File: config.mk
export PLATFORM = ihp-sg13g2
export DESIGN_NAME = decode_stage
export DESIGN_NICKNAME = d
export VERILOG_FILES = /design/src/rtl/mips_pkg.sv /design/src/rtl/instr_decoder.sv /design/src/rtl/decode_stage.sv
export SDC_FILE = /design/constraint.sdc
export NUM_CORES = 1
export LEC_CHECK = 0
export BUFFER_PORTS_ARGS = -buffer_cell sg13g2_buf_2
export CAP_MARGIN = 10
export CELL_PAD_IN_SITES_DETAIL_PLACEMENT = 0
export CELL_PAD_IN_SITES_GLOBAL_PLACEMENT = 2
export CORE_MARGIN = 20
export CORE_UTILIZATION = 32
export CTS_CLUSTER_SIZE = 4
export DETAILED_ROUTE_END_ITERATION = 10
export PLACE_DENSITY_LB_ADDON = 0.1
export SYNTH_ARGS = -nofsm -noshare
export SYNTH_HDL_FRONTEND = slang
export SYNTH_SLANG_ARGS = --single-unit
export TNS_END_PERCENT = 50
File: constraint.sdc
create_clock -name clock -period 1.3 [get_ports clock]
set_input_delay 0.13 -clock clock [delete_from_list [all_inputs] [get_ports clock]]
set_output_delay 0.13 -clock clock [all_outputs]
set_load 0.01 [all_outputs]
File: src/rtl/mips_pkg.sv
// Shared encodings for the MIPS ID stage: opcode/funct values, ALU op codes, instruction field
// positions and the decoded-instruction bundle passed from instr_decoder to decode_stage.
package mips_pkg;

   localparam int WORD_W = 32;
   localparam int GPR_AW = 5;

   localparam int OP_MSB = 31, OP_LSB = 26;
   localparam int RS_MSB = 25, RS_LSB = 21;
   localparam int RT_MSB = 20, RT_LSB = 16;
   localparam int RD_MSB = 15, RD_LSB = 11;
   localparam int SH_MSB = 10, SH_LSB = 6;
   localparam int FN_MSB = 5,  FN_LSB = 0;
   localparam int IMM_MSB = 15;

   localparam logic [5:0] OP_RTYPE = 6'h00;
   localparam logic [5:0] OP_BEQ   = 6'h04;
   localparam logic [5:0] OP_BNE   = 6'h05;
   localparam logic [5:0] OP_ADDI  = 6'h08;
   localparam logic [5:0] OP_ADDIU = 6'h09;
   localparam logic [5:0] OP_SLTI  = 6'h0A;
   localparam logic [5:0] OP_SLTIU = 6'h0B;
   localparam logic [5:0] OP_ANDI  = 6'h0C;
   localparam logic [5:0] OP_ORI   = 6'h0D;
   localparam logic [5:0] OP_XORI  = 6'h0E;
   localparam logic [5:0] OP_LUI   = 6'h0F;
   localparam logic [5:0] OP_LW    = 6'h23;
   localparam logic [5:0] OP_SW    = 6'h2B;

   localparam logic [5:0] FN_SLL  = 6'h00;
   localparam logic [5:0] FN_SRL  = 6'h02;
   localparam logic [5:0] FN_SRA  = 6'h03;
   localparam logic [5:0] FN_ADD  = 6'h20;
   localparam logic [5:0] FN_ADDU = 6'h21;
   localparam logic [5:0] FN_SUB  = 6'h22;
   localparam logic [5:0] FN_SUBU = 6'h23;
   localparam logic [5:0] FN_AND  = 6'h24;
   localparam logic [5:0] FN_OR   = 6'h25;
   localparam logic [5:0] FN_XOR  = 6'h26;
   localparam logic [5:0] FN_NOR  = 6'h27;
   localparam logic [5:0] FN_SLT  = 6'h2A;
   localparam logic [5:0] FN_SLTU = 6'h2B;

   localparam logic [3:0] ALU_ADD  = 4'd0;
   localparam logic [3:0] ALU_ADDU = 4'd1;
   localparam logic [3:0] ALU_SUB  = 4'd2;
   localparam logic [3:0] ALU_SUBU = 4'd3;
   localparam logic [3:0] ALU_AND  = 4'd4;
   localparam logic [3:0] ALU_OR   = 4'd5;
   localparam logic [3:0] ALU_XOR  = 4'd6;
   localparam logic [3:0] ALU_NOR  = 4'd7;
   localparam logic [3:0] ALU_SLT  = 4'd8;
   localparam logic [3:0] ALU_SLTU = 4'd9;
   localparam logic [3:0] ALU_SLL  = 4'd10;
   localparam logic [3:0] ALU_SRL  = 4'd11;
   localparam logic [3:0] ALU_SRA  = 4'd12;
   localparam logic [3:0] ALU_LUI  = 4'd13;

   typedef struct packed {
      logic [GPR_AW-1:0] rs;
      logic [GPR_AW-1:0] rt;
      logic [4:0]        shamt;
      logic [GPR_AW-1:0] dest;
      logic [WORD_W-1:0] imm;
      logic [3:0]        alu_op;
      logic              alu_src_imm;
      logic              reg_write;
      logic              mem_read;
      logic              mem_write;
      logic              illegal;
      logic              uses_rt;
   } dec_t;

endpackage

File: src/rtl/instr_decoder.sv
// Combinational instruction decode: fields, extended immediate, ALU op and control bits.
// No state; illegal encodings come out with every side-effect bit cleared.
module instr_decoder
   import mips_pkg::*;
(
   input  logic [WORD_W-1:0] instr,
   output dec_t              dec
);

   logic [5:0]  opcode;
   logic [5:0]  funct;
   logic [15:0] imm16;

   assign opcode = instr[OP_MSB:OP_LSB];
   assign funct  = instr[FN_MSB:FN_LSB];
   assign imm16  = instr[IMM_MSB:0];

   always_comb begin
      dec             = '0;
      dec.rs          = instr[RS_MSB:RS_LSB];
      dec.rt          = instr[RT_MSB:RT_LSB];
      dec.shamt       = instr[SH_MSB:SH_LSB];
      dec.dest        = instr[RT_MSB:RT_LSB];
      dec.imm         = {{16{imm16[15]}}, imm16};
      dec.alu_op      = ALU_ADD;
      case (opcode)
         OP_RTYPE: begin
            dec.dest      = instr[RD_MSB:RD_LSB];
            dec.uses_rt   = 1'b1;
            dec.reg_write = 1'b1;
            case (funct)
               FN_ADD:  dec.alu_op = ALU_ADD;
               FN_ADDU: dec.alu_op = ALU_ADDU;
               FN_SUB:  dec.alu_op = ALU_SUB;
               FN_SUBU: dec.alu_op = ALU_SUBU;
               FN_AND:  dec.alu_op = ALU_AND;
               FN_OR:   dec.alu_op = ALU_OR;
               FN_XOR:  dec.alu_op = ALU_XOR;
               FN_NOR:  dec.alu_op = ALU_NOR;
               FN_SLT:  dec.alu_op = ALU_SLT;
               FN_SLTU: dec.alu_op = ALU_SLTU;
               FN_SLL:  dec.alu_op = ALU_SLL;
               FN_SRL:  dec.alu_op = ALU_SRL;
               FN_SRA:  dec.alu_op = ALU_SRA;
               default: begin
                  dec.illegal   = 1'b1;
                  dec.reg_write = 1'b0;
               end
            endcase
         end
         OP_ADDI, OP_ADDIU, OP_SLTI, OP_SLTIU: begin
            dec.alu_src_imm = 1'b1;
            dec.reg_write   = 1'b1;
            case (opcode)
               OP_ADDI:  dec.alu_op = ALU_ADD;
               OP_ADDIU: dec.alu_op = ALU_ADDU;
               OP_SLTI:  dec.alu_op = ALU_SLT;
               default:  dec.alu_op = ALU_SLTU;
            endcase
         end
         OP_ANDI, OP_ORI, OP_XORI: begin
            dec.imm         = {16'h0, imm16};
            dec.alu_src_imm = 1'b1;
            dec.reg_write   = 1'b1;
            case (opcode)
               OP_ANDI: dec.alu_op = ALU_AND;
               OP_ORI:  dec.alu_op = ALU_OR;
               default: dec.alu_op = ALU_XOR;
            endcase
         end
         OP_LUI: begin
            dec.imm         = {imm16, 16'h0};
            dec.alu_op      = ALU_LUI;
            dec.alu_src_imm = 1'b1;
            dec.reg_write   = 1'b1;
         end
         OP_LW: begin
            dec.alu_op      = ALU_ADDU;
            dec.alu_src_imm = 1'b1;
            dec.reg_write   = 1'b1;
            dec.mem_read    = 1'b1;
         end
         OP_SW: begin
            dec.alu_op      = ALU_ADDU;
            dec.alu_src_imm = 1'b1;
            dec.mem_write   = 1'b1;
            dec.uses_rt     = 1'b1;
         end
         OP_BEQ, OP_BNE: begin
            dec.alu_op  = ALU_SUBU;
            dec.uses_rt = 1'b1;
         end
         default: dec.illegal = 1'b1;
      endcase
      // $0 is hardwired, so a write to it is architecturally a no-op
      if (dec.dest == '0)
         dec.reg_write = 1'b0;
   end

endmodule

File: src/rtl/decode_stage.sv
// ID stage: writeback bypass, load-use detection, decode; 1-cycle latency into ID/EX.
// ex_stall holds ID/EX and raises id_stall; a load-use hazard inserts a single bubble.
module decode_stage
   import mips_pkg::*;
#(
   parameter int DATA_W = 32,
   parameter int REG_AW = 5
) (
   input  logic              clock,
   input  logic              nreset,
   input  logic              if_valid,
   input  logic [31:0]       if_instr,
   input  logic [31:0]       if_pc_plus4,
   input  logic              flush,
   input  logic              ex_stall,
   input  logic              wb_w_en,
   input  logic [REG_AW-1:0] wb_waddr,
   input  logic [DATA_W-1:0] wb_data,
   output logic [REG_AW-1:0] rf_rd_addr_rs,
   output logic [REG_AW-1:0] rf_rd_addr_rt,
   input  logic [DATA_W-1:0] rf_data_rs,
   input  logic [DATA_W-1:0] rf_data_rt,
   output logic              id_stall,
   output logic              ex_valid,
   output logic [DATA_W-1:0] ex_rs_data,
   output logic [DATA_W-1:0] ex_rt_data,
   output logic [DATA_W-1:0] ex_imm,
   output logic [4:0]        ex_shamt,
   output logic [REG_AW-1:0] ex_dest,
   output logic [3:0]        ex_alu_op,
   output logic              ex_alu_src_imm,
   output logic              ex_reg_write,
   output logic              ex_mem_read,
   output logic              ex_mem_write,
   output logic              ex_illegal,
   output logic [31:0]       ex_pc_plus4
);

   dec_t              dec;
   logic [DATA_W-1:0] rs_val;
   logic [DATA_W-1:0] rt_val;
   logic              haz;

   instr_decoder u_instr_decoder (
      .instr (if_instr),
      .dec   (dec)
   );

   assign rf_rd_addr_rs = dec.rs;
   assign rf_rd_addr_rt = dec.rt;

   // register_file commits at the same edge that ID/EX captures, so a same-cycle write must be bypassed
   function automatic logic [DATA_W-1:0] pick_operand(input logic [REG_AW-1:0] addr,
                                                      input logic [DATA_W-1:0] rf_val);
      if (addr == '0)
         return '0;
      else if (wb_w_en && (wb_waddr == addr))
         return wb_data;
      else
         return rf_val;
   endfunction

   assign rs_val = pick_operand(dec.rs, rf_data_rs);
   assign rt_val = pick_operand(dec.rt, rf_data_rt);

   assign haz = ex_valid && ex_mem_read && (ex_dest != '0) &&
                ((ex_dest == dec.rs) || (dec.uses_rt && (ex_dest == dec.rt)));

   assign id_stall = ex_stall | (if_valid & haz & ~flush);

   always_ff @(posedge clock or negedge nreset) begin
      if (!nreset) begin
         ex_valid       <= 1'b0;
         ex_rs_data     <= '0;
         ex_rt_data     <= '0;
         ex_imm         <= '0;
         ex_shamt       <= '0;
         ex_dest        <= '0;
         ex_alu_op      <= '0;
         ex_alu_src_imm <= 1'b0;
         ex_reg_write   <= 1'b0;
         ex_mem_read    <= 1'b0;
         ex_mem_write   <= 1'b0;
         ex_illegal     <= 1'b0;
         ex_pc_plus4    <= '0;
      end else if (flush) begin
         ex_valid <= 1'b0;
      end else if (!ex_stall) begin
         if (haz) begin
            ex_valid <= 1'b0;
         end else begin
            ex_valid       <= if_valid;
            ex_rs_data     <= rs_val;
            ex_rt_data     <= rt_val;
            ex_imm         <= dec.imm;
            ex_shamt       <= dec.shamt;
            ex_dest        <= dec.dest;
            ex_alu_op      <= dec.alu_op;
            ex_alu_src_imm <= dec.alu_src_imm;
            ex_reg_write   <= dec.reg_write;
            ex_mem_read    <= dec.mem_read;
            ex_mem_write   <= dec.mem_write;
            ex_illegal     <= dec.illegal;
            ex_pc_plus4    <= if_pc_plus4;
         end
      end
   end

endmodule

File: ihp-sg13g2_excerpts/config.mk
# From ihp-sg13g2/config.mk (excerpt)
# The design's config.mk overrides what is set with ?=.
export DONT_USE_CELLS += \
sg13g2_lgcp_1 \
sg13g2_sighold \
sg13g2_slgcp_1 \
sg13g2_dfrbp_2
export MIN_ROUTING_LAYER    ?= Metal2
export MAX_ROUTING_LAYER    ?= Metal5
File: ihp-sg13g2_excerpts/tech.lef
# From ihp-sg13g2/lef/sg13g2_tech.lef (excerpt)
LAYER Metal1
  TYPE ROUTING ;
  DIRECTION HORIZONTAL ;
  PITCH 0.42 ;
  WIDTH 0.16 ;
END Metal1
LAYER Metal2
  TYPE ROUTING ;
  DIRECTION VERTICAL ;
  PITCH 0.48 ;
  WIDTH 0.20 ;
END Metal2
LAYER Metal3
  TYPE ROUTING ;
  DIRECTION HORIZONTAL ;
  PITCH 0.42 ;
  WIDTH 0.20 ;
END Metal3
LAYER Metal4
  TYPE ROUTING ;
  DIRECTION VERTICAL ;
  PITCH 0.48 ;
  WIDTH 0.20 ;
END Metal4
LAYER Metal5
  TYPE ROUTING ;
  DIRECTION HORIZONTAL ;
  PITCH 0.42 ;
  WIDTH 0.20 ;
END Metal5
# From ihp-sg13g2/lef/sg13g2_stdcell.lef (excerpt)
SITE CoreSite
  CLASS CORE ;
  SIZE 0.48 BY 3.78 ;
END CoreSite
File: ihp-sg13g2_excerpts/setRC.tcl
# From ihp-sg13g2/setRC.tcl (excerpt)
# kohm/um and pF/um, for estimates until the routed wires are extracted.
set_layer_rc -layer Metal2 -resistance 2.53519E-03 -capacitance 1.69121E-04
set_layer_rc -layer Metal3 -resistance 1.54329E-03 -capacitance 1.82832E-04
set_layer_rc -layer Metal4 -resistance 6.31424E-04 -capacitance 1.66454E-04
set_layer_rc -layer Metal5 -resistance 6.84051E-04 -capacitance 8.57431E-05
set_wire_rc -signal -resistance 2.07259E-03 -capacitance 1.73072E-04
set_wire_rc -clock -resistance 2.48603E-03 -capacitance 1.44812E-04
File: ihp-sg13g2_excerpts/cells.lib
/* Parts of the Liberty data used for synthesis and timing (excerpt, values as in the source).
   Cells: for some kinds of gate, the type with the most total area after synthesis (run 1). It also
   covers part of the worst setup path after synthesis (run 1). Delay tables are given for some arcs
   of that path, cut to the rows and columns near its slews and loads. Where several tables fit an
   arc's edges, the slowest sets its delay; tables that set no delay on this path are left out.
   Other cells, attributes and tables are omitted. */
/* ihp-sg13g2/lib/sg13g2_stdcell_typ_1p20V_25C.lib */
library (sg13g2_stdcell_typ_1p20V_25C) {
  delay_model : table_lookup;
  capacitive_load_unit (1,pf);
  leakage_power_unit : "1pW";
  time_unit : "1ns";
  voltage_unit : "1V";
  nom_temperature : 25;
  nom_voltage : 1.2;
  operating_conditions (sg13g2_stdcell_typ_1p20V_25C) {
    process : 1;
    temperature : 25;
    voltage : 1.2;
  }
  lu_table_template (TIMING_DELAY_7x7ds1) {
    variable_1 : input_net_transition;
    variable_2 : total_output_net_capacitance;
  }
  cell (sg13g2_a221oi_1) {
    area : 14.5152;
    pin (Y) {
      direction : "output";
      function : "!((A1*A2)+(B1*B2)+C1)";
      max_capacitance : 0.3;
      timing () {
        related_pin : "B2";
        timing_sense : negative_unate;
        timing_type : combinational;
        when : "(A1 * !A2 * B1 * !C1)";
        cell_rise (TIMING_DELAY_7x7ds1) {
          index_1 ("0.0186, 0.0966, 0.174");
          index_2 ("0.001, 0.0234");
          values ( \
            "0.107336, 0.3069", \
            "0.136267, 0.33759", \
            "0.157489, 0.364341" \
          );
        }
      }
    }
    pin (A1) {
      direction : "input";
      capacitance : 0.00296655;
    }
    pin (A2) {
      direction : "input";
      capacitance : 0.00300247;
    }
    pin (B1) {
      direction : "input";
      capacitance : 0.00292453;
    }
    pin (B2) {
      direction : "input";
      capacitance : 0.00302059;
    }
    pin (C1) {
      direction : "input";
      capacitance : 0.0028559;
    }
  }
  cell (sg13g2_buf_4) {
    area : 14.5152;
    pin (X) {
      direction : "output";
      function : "A";
      max_capacitance : 1.2;
      timing () {
        related_pin : "A";
        timing_sense : positive_unate;
        timing_type : combinational;
        cell_rise (TIMING_DELAY_7x7ds1) {
          index_1 ("0.0186, 0.0966, 0.174, 0.3294");
          index_2 ("0.001, 0.0936, 0.156");
          values ( \
            "0.0708627, 0.146472, 0.190494", \
            "0.112562, 0.189354, 0.233147", \
            "0.142069, 0.221334, 0.264958", \
            "0.186016, 0.270647, 0.313167" \
          );
        }
      }
    }
    pin (A) {
      direction : "input";
      capacitance : 0.00370215;
    }
  }
  cell (sg13g2_dfrbpq_1) {
    area : 48.9888;
    cell_leakage_power : 510.516;
    pin (Q) {
      direction : "output";
      function : "IQ";
      max_capacitance : 0.3;
      timing () {
        related_pin : "CLK";
        timing_sense : non_unate;
        timing_type : rising_edge;
        cell_fall (TIMING_DELAY_7x7ds1) {
          index_1 ("0.0186, 0.0966, 0.174");
          index_2 ("0.0234, 0.039");
          values ( \
            "0.209118, 0.243731", \
            "0.246853, 0.281603", \
            "0.272107, 0.306819" \
          );
        }
      }
    }
    pin (CLK) {
      direction : "input";
      capacitance : 0.00276968;
    }
    pin (D) {
      direction : "input";
      capacitance : 0.00141962;
    }
    pin (RESET_B) {
      direction : "input";
      capacitance : 0.00508666;
    }
    ff (IQ,IQN) {
      clear : "RESET_B'";
      clocked_on : "CLK";
      next_state : "D";
    }
  }
  cell (sg13g2_mux2_1) {
    area : 18.144;
    cell_leakage_power : 246.339;
    pin (X) {
      direction : "output";
      function : "(!S*A0)+(S*A1)";
      max_capacitance : 0.3;
    }
    pin (A0) {
      direction : "input";
      capacitance : 0.00278055;
    }
    pin (A1) {
      direction : "input";
      capacitance : 0.00288461;
    }
    pin (S) {
      direction : "input";
      capacitance : 0.00505031;
    }
  }
  cell (sg13g2_nand3_1) {
    area : 9.072;
    pin (Y) {
      direction : "output";
      function : "!(A*B*C)";
      max_capacitance : 0.3;
      timing () {
        related_pin : "B";
        timing_sense : negative_unate;
        timing_type : combinational;
        cell_fall (TIMING_DELAY_7x7ds1) {
          index_1 ("0.0186, 0.0966");
          index_2 ("0.001, 0.0234");
          values ( \
            "0.0533148, 0.188643", \
            "0.0793009, 0.223065" \
          );
        }
      }
    }
    pin (A) {
      direction : "input";
      capacitance : 0.00287977;
    }
    pin (B) {
      direction : "input";
      capacitance : 0.00300949;
    }
    pin (C) {
      direction : "input";
      capacitance : 0.00297917;
    }
  }
  cell (sg13g2_nor3_1) {
    area : 9.072;
    pin (Y) {
      direction : "output";
      function : "!(A+B+C)";
      max_capacitance : 0.3;
      timing () {
        related_pin : "A";
        timing_sense : negative_unate;
        timing_type : combinational;
        cell_rise (TIMING_DELAY_7x7ds1) {
          index_1 ("0.0186, 0.0966, 0.174");
          index_2 ("0.001, 0.0234");
          values ( \
            "0.0767666, 0.275602", \
            "0.10234, 0.302984", \
            "0.117871, 0.324683" \
          );
        }
      }
    }
    pin (A) {
      direction : "input";
      capacitance : 0.00301098;
    }
    pin (B) {
      direction : "input";
      capacitance : 0.00302226;
    }
    pin (C) {
      direction : "input";
      capacitance : 0.00289876;
    }
  }
  cell (sg13g2_o21ai_1) {
    area : 9.072;
    cell_leakage_power : 126.64;
    pin (Y) {
      direction : "output";
      function : "!((A1+A2)*B1)";
      max_capacitance : 0.3;
      timing () {
        related_pin : "B1";
        timing_sense : negative_unate;
        timing_type : combinational;
        when : "(!A1 * A2)";
        cell_rise (TIMING_DELAY_7x7ds1) {
          index_1 ("0.0186, 0.0966");
          index_2 ("0.001, 0.0234");
          values ( \
            "0.0262113, 0.103863", \
            "0.049992, 0.147256" \
          );
        }
      }
    }
    pin (A1) {
      direction : "input";
      capacitance : 0.00337155;
    }
    pin (A2) {
      direction : "input";
      capacitance : 0.0033406;
    }
    pin (B1) {
      direction : "input";
      capacitance : 0.00320963;
    }
  }
}
Yosys cells after proc, flatten, opt, wreduce, memory -nomap -nowiden. Index checks and enable logic that the tools add are counted.

Output and inout bits: 159. Register bits after elaboration: 148. Word-level logic and storage cells: 93. Input bits: 171.

Bitwise operators: 6. Eq/ne operators: 29. Muxes and demuxes: 22. Reduce and logical (&&, ||, !) cells: 23.

Operator list (number): two-way mux 32 bit (4); equality test 6 bit, second input constant (12); one-hot mux 32 bit (2 select lines) (1); equality test 6 x 4 -> 1 bit, second input constant (8); one-hot mux 4 bit (12 select lines) (1); one-hot mux 4 bit (6 select lines) (1); equality test 5 bit (4); logical NOT 5 bit (3); OR reduction 13 bit (1); equality test 6 x 2 -> 1 bit, second input constant (2); equality test 6 x 3 -> 1 bit, second input constant (2); logical NOT 6 bit (2); one-hot mux 4 bit (3 select lines) (1); OR reduction 12 bit (1); two-way mux 1 bit (10); OR reduction 10 bit (1); OR reduction 9 bit (1); OR reduction 4 bit (2); logical AND 1 bit (6); two-way mux 5 bit (1); nonzero test 5 bit (1); one-hot mux 1 bit (2 select lines) (2); one-hot mux 2 bit (2 select lines) (1); OR reduction 2 bit (2); 7 further kinds (10).

Logic depth before layout (Yosys ltp). Gate-level depths: netlist (run 1).

Depth in word-level cells: 9. Gate-level depth with buffers: 10.

By module. A second synthesis (run 1) with hierarchy kept.

Cells, all modules: 669. Area, all modules: 13787.4 µm².

Modules (own cells, without submodules): decode_stage (seq. area each 7250.3 µm², instances 1, area each 12474.0 µm², cells each 537); instr_decoder (seq. area each 0.0 µm², instances 1, area each 1313.5 µm², cells each 132).

Worst setup path after synthesis (run 1). OpenSTA, ideal clock, no wires.

Kind: reg2reg. Start: register ex_dest[4]. End: register ex_imm[5]. Data arrival time: 1103 ps. Data required time: 1173 ps. Slack: 70 ps. Library setup time: 127 ps. Path buffers: 3. Stages on the path, launching flop included: 9. Path through: dfrbpq_1 nor3_1 a221oi_1 a221oi_1 buf_4 buf_16 buf_4 nand3_1 o21ai_1.

Cells in the longest elaborated chain, start to end: 6. Elaborated cells on any way between the ends: 9.

RTL lines: from (decl) (RTL line decode_stage.sv:29) `output logic [REG_AW-1:0] ex_dest,`; from (signal assigned) (RTL line decode_stage.sv:97) `ex_dest <= dec.dest;`; equality test 5 bit (RTL line decode_stage.sv:67) `((ex_dest == dec.rs) || (dec.uses_rt && (ex_dest == dec.rt)));`; logical AND 1 bit (RTL line decode_stage.sv:67); logical OR 1 bit (RTL line decode_stage.sv:67); logical AND 1 bit * (RTL line decode_stage.sv:66) `assign haz = ex_valid && ex_mem_read && (ex_dest != '0) &&`; inverter 1 bit (no source line) *; AND reduction 3 bit (no source line) *; to (signal assigned) (RTL line decode_stage.sv:95) `ex_imm <= dec.imm;`; to (decl) (RTL line decode_stage.sv:27) `output logic [DATA_W-1:0] ex_imm,`.

Every way passes the cells marked *; elsewhere a longest branch is shown, timed or not. A chain may end at the register's enable or synchronous reset.

Final worst setup path (run 1).
Start: register ex_dest[4]. End: register ex_imm[17].

Same word-level chain as after synthesis.

Cells and area after synthesis (run 1), for the excerpt's cell types.
Instances and area: dfrbpq_1 (number 148, area 7250.3 µm²); mux2_1 (number 116, area 2104.7 µm²); o21ai_1 (number 92, area 834.6 µm²); nand3_1 (number 89, area 807.4 µm²); buf_4 (number 14, area 203.2 µm²); nor3_1 (number 8, area 72.6 µm²); a221oi_1 (number 2, area 29.0 µm²); types not in the excerpt (23) (number 273, area 2585.3 µm²); total (number 742, area 13887.2 µm²).

Worst setup path after synthesis (run 1), arc by arc. OpenSTA, ideal clock, no wires.

Kind: reg2reg. Clock arrival at the launching flip-flop: 0.0000 ns.

Arcs: dfrbpq_1 (timing arc CLK->Q, edges rise->fall, input slew 0.0000 ns, output load 0.0259 pF, arc delay 0.2057 ns); nor3_1 (timing arc A->Y, edges fall->rise, input slew 0.0862 ns, output load 0.0062 pF, arc delay 0.1450 ns); a221oi_1 (timing arc A2->Y, edges rise->fall, input slew 0.1238 ns, output load 0.0059 pF, arc delay 0.1203 ns); a221oi_1 (timing arc B2->Y, edges fall->rise, input slew 0.0912 ns, output load 0.0039 pF, arc delay 0.1600 ns); buf_4 (timing arc A->X, edges rise->rise, input slew 0.1206 ns, output load 0.0386 pF, arc delay 0.1532 ns); buf_16 (timing arc A->X, edges rise->rise, input slew 0.0582 ns, output load 0.0925 pF, arc delay 0.0933 ns); buf_4 (timing arc A->X, edges rise->rise, input slew 0.0382 ns, output load 0.0312 pF, arc delay 0.1061 ns); nand3_1 (timing arc B->Y, edges rise->fall, input slew 0.0484 ns, output load 0.0031 pF, arc delay 0.0764 ns); o21ai_1 (timing arc B1->Y, edges fall->rise, input slew 0.0692 ns, output load 0.0014 pF, arc delay 0.0433 ns).

Data arrival time: 1.1032 ns. Data required time: 1.1732 ns. Slack: 0.0699 ns.

==> flow_metrics.py, run 1 <==
metrics = {
    "run_status": {
        "violations": "max-fanout violations, negative setup slack",
        "status": "finished with violations",
    },
    "critical_path": {
        "reg2reg_to": "ex_imm[17]",
        "crit_chain": "buf_8 > xnor2_1 > nand4_1 > nor3_2 > buf_1 > a221oi_1 > buf_4 > buf_8 > buf_16 > buf_4 > buf_8 > nor2_2 > a21oi_1",
        "r2r_setup_slack_ps": -140,
        "reg2reg_depth": 13,
        "path_class": "register to register",
        "crit_slowest_cell": "dfrbpq_2",
        "critical_path.max_fanout": 8,
        "crit_required_ps": 1550,
        "slowest_delay_ps": 210,
        "worst_ep_arrival_time_ps": 1690,
        "worstSetupStartpointType": "register",
        "critical_path.endpoint_type": "register",
        "cpMostUsedCell": "buf_8",
        "r2r-start": "ex_dest[4]",
    },
    "clock_tree": {
        "cts-root-buf": "buf_8",
        "cts_sinks": 148,
        "cts_buffers": 49,
        "clockBufferDepth": 3,
        "clk_pin_slew_worst_paths_ps": 30,
        "htreeDepth": 5,
        "cts_tree": "built",
        "clk_latency_ps": 370,
    },
    "power_and_ir_drop": {
        "p_total_mw": 14.5,
        "powerDensity_nw_per_um2": 674,
        "power.leakage_nw": 1510,
        "vdd_drop_max_v": 0.00902,
    },
    "logic_synthesis": {
        "syn_inst": 742,
        "ys_ff_latch": 148,
        "synth_area_leader_cell": "dfrbpq_1",
        "ys.flop_type": "dfrbpq_1",
        "avgSynthCellArea_sq_um": 18.7,
        "synth_seq_area_share_pct": 52.2,
        "yosys_warnings": 1,
        "syn_area_sq_um": 13900,
        "syn-num-nets": 913,
        "synth.top_cell.area_share_pct": 52.2,
        "yosys-top-cells-area": "dfrbpq_1, mux2_1, o21ai_1",
        "ys_types": 30,
    },
    "timing": {
        "drv_fanout": 1,
        "timing.hold.ws_ps": 31.6,
        "rsz0062_at_grt": "yes",
        "setup_viol": 149,
        "hold_violations": 0,
        "maxSlewViolCount": 0,
        "min_period_over_period_pct": 110,
        "fmax_ghz": 0.696,
        "post-route-min-period_ps": 1440,
        "maxSlewHeadroom_pct": 90.0,
        "fin_ws_ps": -136,
        "finalClockSkew_ps": 8.96,
        "worst_pin_slew_ps": 252,
    },
    "die": {
        "num_tap_cells": 0,
        "die_h_microns": 248,
        "die_area_sq_um": 61700,
        "io_pins": 330,
        "fp.dieW_microns": 248,
        "core_area_sq_um": 42400,
        "initial_core_util_pct": 32.7,
        "num_rows": 54,
    },
    "global_route": {
        "grt_use_total_pct": 8.57,
        "grt_overflow": 0,
        "grt_pass1_vias": 7710,
        "use_metal3_pct": 14.6,
        "grt_first_pass_wirelength_microns": 58600,
        "grt_util_metal2_pct": 20.2,
        "antenna_found_initial": 0,
        "grt_max_degree": 17,
        "busiest_layer": "Metal2",
        "metal4_usage_pct": 0,
    },
    "drt": {
        "dr_total_vias": 6979,
        "route.metal4.wl_microns": 144,
        "drt_iter0_markers": 271,
        "dr_wl_metal3_microns": 19500,
        "ant_nets": 0,
        "viasPerCell": 5.39,
        "drcViolationCount": 0,
        "wl_per_cell_microns": 31.6,
        "wirelength_metal2_microns": 21300,
        "drtPass1Iterations": 4,
        "drt_wl_total_microns": 41000,
    },
    "layout": {
        "multiInputGateArea_sq_um": 5210,
        "final_common_cell": "buf_2",
        "final_cells": 1296,
        "diodes": 0,
        "fin_util_pct": 50.8,
        "register_area_sq_um": 7260,
        "layout_common_cells": "buf_2, dfrbpq_1, mux2_1",
        "synthToLayoutAreaGrowth_pct": 55.0,
        "fill_cells": 2418,
        "final_nets": 1457,
        "final_layout_size_suffix_gt1_share_pct": 39.2,
    },
    "place": {
        "dp_slack_ps": -268,
        "portBuffers": 329,
        "gp_congestion": 0.596,
        "post-place-cells": 1165,
        "place_hpwl_microns": 32800,
    },
    "min_path": {
        "worstHoldPathType": "primary input to asynchronous set/reset pin",
    },
    "job": {
        "max-cap-violations": 0,
    },
}
-- layer usage --
layer   up-vias  share of wire (%)
Metal1     3736                  -
Metal2     3205                 52
Metal4        0               0.35
Metal3       38                 48
Metal5        -                  0
-- stage by stage --
stage          setup TNS [ps]  instance area (sq um)
2_1_floorplan               0                  13900
3_3_place_gp           -27360                  17700
3_5_place_dp           -29200                  17800
4_1_cts                -12610                  21100
5_1_grt                -30280                  21500
6_report               -13350                  21500
-- cells by family after synthesis --
group / Yosys count / share of synthesized area (%)
AO/OA/AOI/OAI: 141 / 9.38
XOR/XNOR: 20 / 2.09
buffers and inverters: 159 / 10.9
flip-flops: 148 / 52.2
multiplexers: 116 / 15.2
AND/OR/NAND/NOR: 158 / 10.3
-- worst max-delay path: cells and delay by family (launching register included) --
kind	cells	cell delay [ps]
xor gates and xnor gates	1	80
DFF	1	210
AOI/OAI and AO/OA	2	100
and+or+nand+nor	3	280
buffers and inverters	7	640
-- layout make-up --
cell class,count,share of cell area [%]
sequential,148,33.7
timing repair buffer,562,32.5
clock inverter,12,0.303
multi-input combinational,435,24.2
clock buffer,49,6.99
inverter,90,2.28
-- state kept, by name, indices dropped and copies added, names as in the netlist --
| register | flops |
|---|---|
| ex_imm | 32 |
| ex_pc_plus4 | 32 |
| ex_rs_data | 32 |
| ex_rt_data | 32 |
| ex_dest | 5 |
| ex_shamt | 5 |
| ex_alu_op | 4 |
| ex_alu_src_imm | 1 |
| ex_illegal | 1 |
| ex_mem_read | 1 |
| ex_mem_write | 1 |
| ex_reg_write | 1 |
| ex_valid | 1 |
-- report_power, final --
part / switching [mW] / total [mW] / internal, mW
clock network: 1.67 / 5.34 / 3.67
logic: 0.938 / 2.13 / 1.19
registers: 0.208 / 7.04 / 6.84
total: 2.81 / 14.5 / 11.7
-- cells in the mapped netlist, drive strengths merged, types with 7 or more instances --
| cell type | number |
|---|---|
| dfrbpq | 148 |
| mux2 | 116 |
| o21ai | 92 |
| inv | 90 |
| nand3 | 89 |
| buf | 69 |
| a21oi | 41 |
| nor2 | 25 |
| xor2 | 11 |
| nor3 | 10 |
| xnor2 | 9 |
| nand2 | 7 |
| nor4 | 7 |
-- how the worst max path moves through the flow --
stage	start	to	slack, ps
2_1_floorplan	ex_dest[4]	ex_imm[5]	70
3_3_place_gp	if_instr[26]	ex_pc_plus4[21]	-250
3_5_place_dp	if_instr[26]	ex_pc_plus4[10]	-270
4_1_cts	ex_dest[4]	ex_valid	-160
5_1_grt	ex_dest[4]	ex_rt_data[12]	-270
6_report	ex_dest[4]	ex_imm[17]	-140
-- repair_timing --
item	4_1_cts	5_1_grt
hold buffers	46	3
setup buffers	19	3
resized for setup	86	36
setup endpoints to repair	148	149
pin swaps	11	14
endpoints found under the hold margin	62	1
Note: power is estimated with default switching activity, not from simulation.
==> inputs of run 2 (changes only) <==
--- a/config.mk
+++ b/config.mk
@@ -10,7 +10,7 @@
 export CELL_PAD_IN_SITES_DETAIL_PLACEMENT = 0
 export CELL_PAD_IN_SITES_GLOBAL_PLACEMENT = 2
 export CORE_MARGIN = 20
-export CORE_UTILIZATION = 32
+export CORE_UTILIZATION = 29
 export CTS_CLUSTER_SIZE = 4
 export DETAILED_ROUTE_END_ITERATION = 10
 export PLACE_DENSITY_LB_ADDON = 0.1
==> constraint.sdc (replaced) <==
create_clock -name clock -period 1.29 [get_ports clock]
set_input_delay 0.129 -clock clock [delete_from_list [all_inputs] [get_ports clock]]
set_output_delay 0.129 -clock clock [all_outputs]
set_load 0.01 [all_outputs]
==> flow_metrics.py, run 2 (synthesis results as in run 1) <==
metrics = {
    "run_status": {
        "status": "finished with violations",
        "violations": "max-fanout violations, negative setup slack",
    },
    "critical_path": {
        "slowest_delay_ps": 200,
        "crit_chain": "buf_1 > nor3_2 > a221oi_1 > a221oi_1 > buf_4 > buf_8 > buf_16 > buf_16 > buf_16 > mux2_1",
        "r2r-start": "ex_dest[0]",
        "crit_end": "ex_pc_plus4[8]",
        "worstSetupStartpointType": "register",
        "reg2reg_to": "ex_pc_plus4[8]",
        "crit_required_ps": 1540,
        "crit_slowest_cell": "a221oi_1",
        "critical_path.max_fanout": 8,
        "cp.depth": 10,
        "cpMostUsedCell": "buf_16",
        "path_class": "register to register",
        "critical_path.endpoint_type": "register",
        "r2r_setup_slack_ps": -200,
        "worst-path-buf-inv": 6,
        "reg2reg_depth": 10,
        "worst_ep_arrival_time_ps": 1740,
        "cp-startpoint": "ex_dest[0]",
        "crit_family": "buffers and inverters",
    },
    "clock_tree": {
        "htreeDepth": 5,
        "cts_buffers": 49,
        "cts_tree": "built",
        "clk_pin_slew_worst_paths_ps": 30,
        "cts_sinks": 148,
        "cts-root-buf": "buf_8",
        "clk_latency_ps": 370,
        "clockBufferDepth": 3,
    },
    "drt": {
        "ant_nets": 0,
        "viasPerCell": 5.36,
        "drtPass1Iterations": 4,
        "dr_total_vias": 7046,
        "wl_per_cell_microns": 32.1,
        "drt_wl_total_microns": 42200,
        "drcViolationCount": 0,
        "drt_iter0_markers": 235,
    },
    "power_and_ir_drop": {
        "vdd_drop_max_v": 0.00814,
        "powerDensity_nw_per_um2": 675,
        "p_comb_share_pct": 15.0,
        "internal_power_mw": 11.8,
        "p_clk_share_pct": 36.8,
        "p_seq_share_pct": 48.2,
        "switchingPower_mw": 2.89,
        "power.leakage_nw": 1770,
        "power.share.switching_pct": 19.6,
    },
    "layout": {
        "register_area_sq_um": 7260,
        "final_layout_size_suffix_gt1_share_pct": 39.0,
        "final_nets": 1476,
        "layout_common_cells": "buf_2, dfrbpq_1, mux2_1",
        "fin_util_pct": 46.4,
        "diodes": 0,
        "synthToLayoutAreaGrowth_pct": 57.2,
        "fill_cells": 2838,
        "final_common_cell": "buf_2",
        "multiInputGateArea_sq_um": 5200,
    },
    "timing": {
        "maxSlewViolCount": 0,
        "drv_fanout": 1,
        "maxSlewHeadroom_pct": 90.4,
        "fmax_ghz": 0.671,
        "post-route-min-period_ps": 1490,
        "setup_viol": 144,
        "min_period_over_period_pct": 116,
        "timing.hold.ws_ps": 42.9,
        "hold_violations": 0,
        "rsz0062_at_grt": "yes",
        "fin_ws_ps": -201,
        "finalClockSkew_ps": 5.22,
        "worst_pin_slew_ps": 240,
    },
    "place": {
        "place_hpwl_microns": 33300,
        "dp_slack_ps": -278,
        "gp_congestion": 0.561,
        "portBuffers": 329,
    },
    "die": {
        "core_area_sq_um": 47100,
        "initial_core_util_pct": 29.5,
        "num_tap_cells": 0,
        "die_h_microns": 259,
        "num_rows": 57,
        "fp.dieW_microns": 259,
        "io_pins": 330,
        "die_area_sq_um": 67000,
    },
    "global_route": {
        "grt_pass1_vias": 7790,
        "grt_use_total_pct": 8.05,
        "grt_overflow": 0,
        "grt_first_pass_wirelength_microns": 59500,
        "grt_max_degree": 17,
        "antenna_found_initial": 0,
    },
    "min_path": {
        "worstHoldPathType": "primary input to register",
    },
    "job": {
        "max-cap-violations": 0,
    },
}
-- run 2: cell count changes in the layout (fill, tap and decap cells not counted), sizes merged --
cell and delta:
buf +18, dlygate4sd3 +1
-- run 2: routing by layer --
layer   up-vias  wire length [microns]  GRT usage (%)
Metal2     3226                  22500           19.6
Metal4        0                    388              0
Metal3       44                  19300           13.2
Metal1     3776                      -              -
Metal5        -                      0              0
-- run 2: worst min path at each step --
stage                               from              to  slack [ps]  cells after the start
final                     rf_data_rt[26]  ex_rt_data[26]          40                      4
after global routing      rf_data_rt[26]  ex_rt_data[26]          20                      4
after CTS                 rf_data_rt[29]  ex_rt_data[29]          20                      4
after detailed placement           flush        ex_valid         260                      2
after global placement             flush        ex_valid         260                      2
after floorplan                    flush        ex_valid         180                      1
-- run 2: worst reg2reg max path: stages, from the launching register on --
cell      delay (ps)
dfrbpq_2         190
buf_1             70
nor3_2           120
a221oi_1         120
a221oi_1         200
buf_4            200
buf_8            100
buf_16            80
buf_16            70
buf_16            70
mux2_1           140
-- run 2: layout make-up --
| cell class | instances | share of cell area [%] |
|---|---|---|
| Clock buffer | 49 | 6.89 |
| Sequential cell | 148 | 33.3 |
| Timing Repair Buffer | 581 | 33.5 |
| Multi-Input combinational cell | 435 | 23.8 |
| Clock inverter | 12 | 0.299 |
| Inverter | 90 | 2.24 |
-- run 2: per-stage QoR --
step	setup TNS (ps)	instances	power (mW)	area [sq um]
2_1_floorplan	0	742	7.92	13900
3_3_place_gp	-13120	1164	9.00	17600
3_5_place_dp	-16530	1166	8.99	17700
4_1_cts	-13160	1296	14.7	21000
5_1_grt	-27940	1315	15.3	21800
6_report	-13760	1315	14.7	21800
-- run 2: what timing repair did --
| action | CTS | global route |
|---|---|---|
| setup buffers | 19 | 22 |
| endpoints found under the hold margin | 65 | 0 |
| gates resized for setup | 91 | 64 |
| pin swaps | 14 | 8 |
| hold buffers | 50 | 0 |
| setup endpoints to repair | 144 | 148 |
-- run 2: power by group through the flow --
stage          logic, mW  registers, mW  clock network, mW
5_1_grt             2.39           7.15               5.74
6_report            2.21           7.10               5.42
2_1_floorplan      0.691           7.23                  0
3_3_place_gp        1.85           7.14                  0
4_1_cts             2.10           7.10               5.52
3_5_place_dp        1.85           7.14                  0
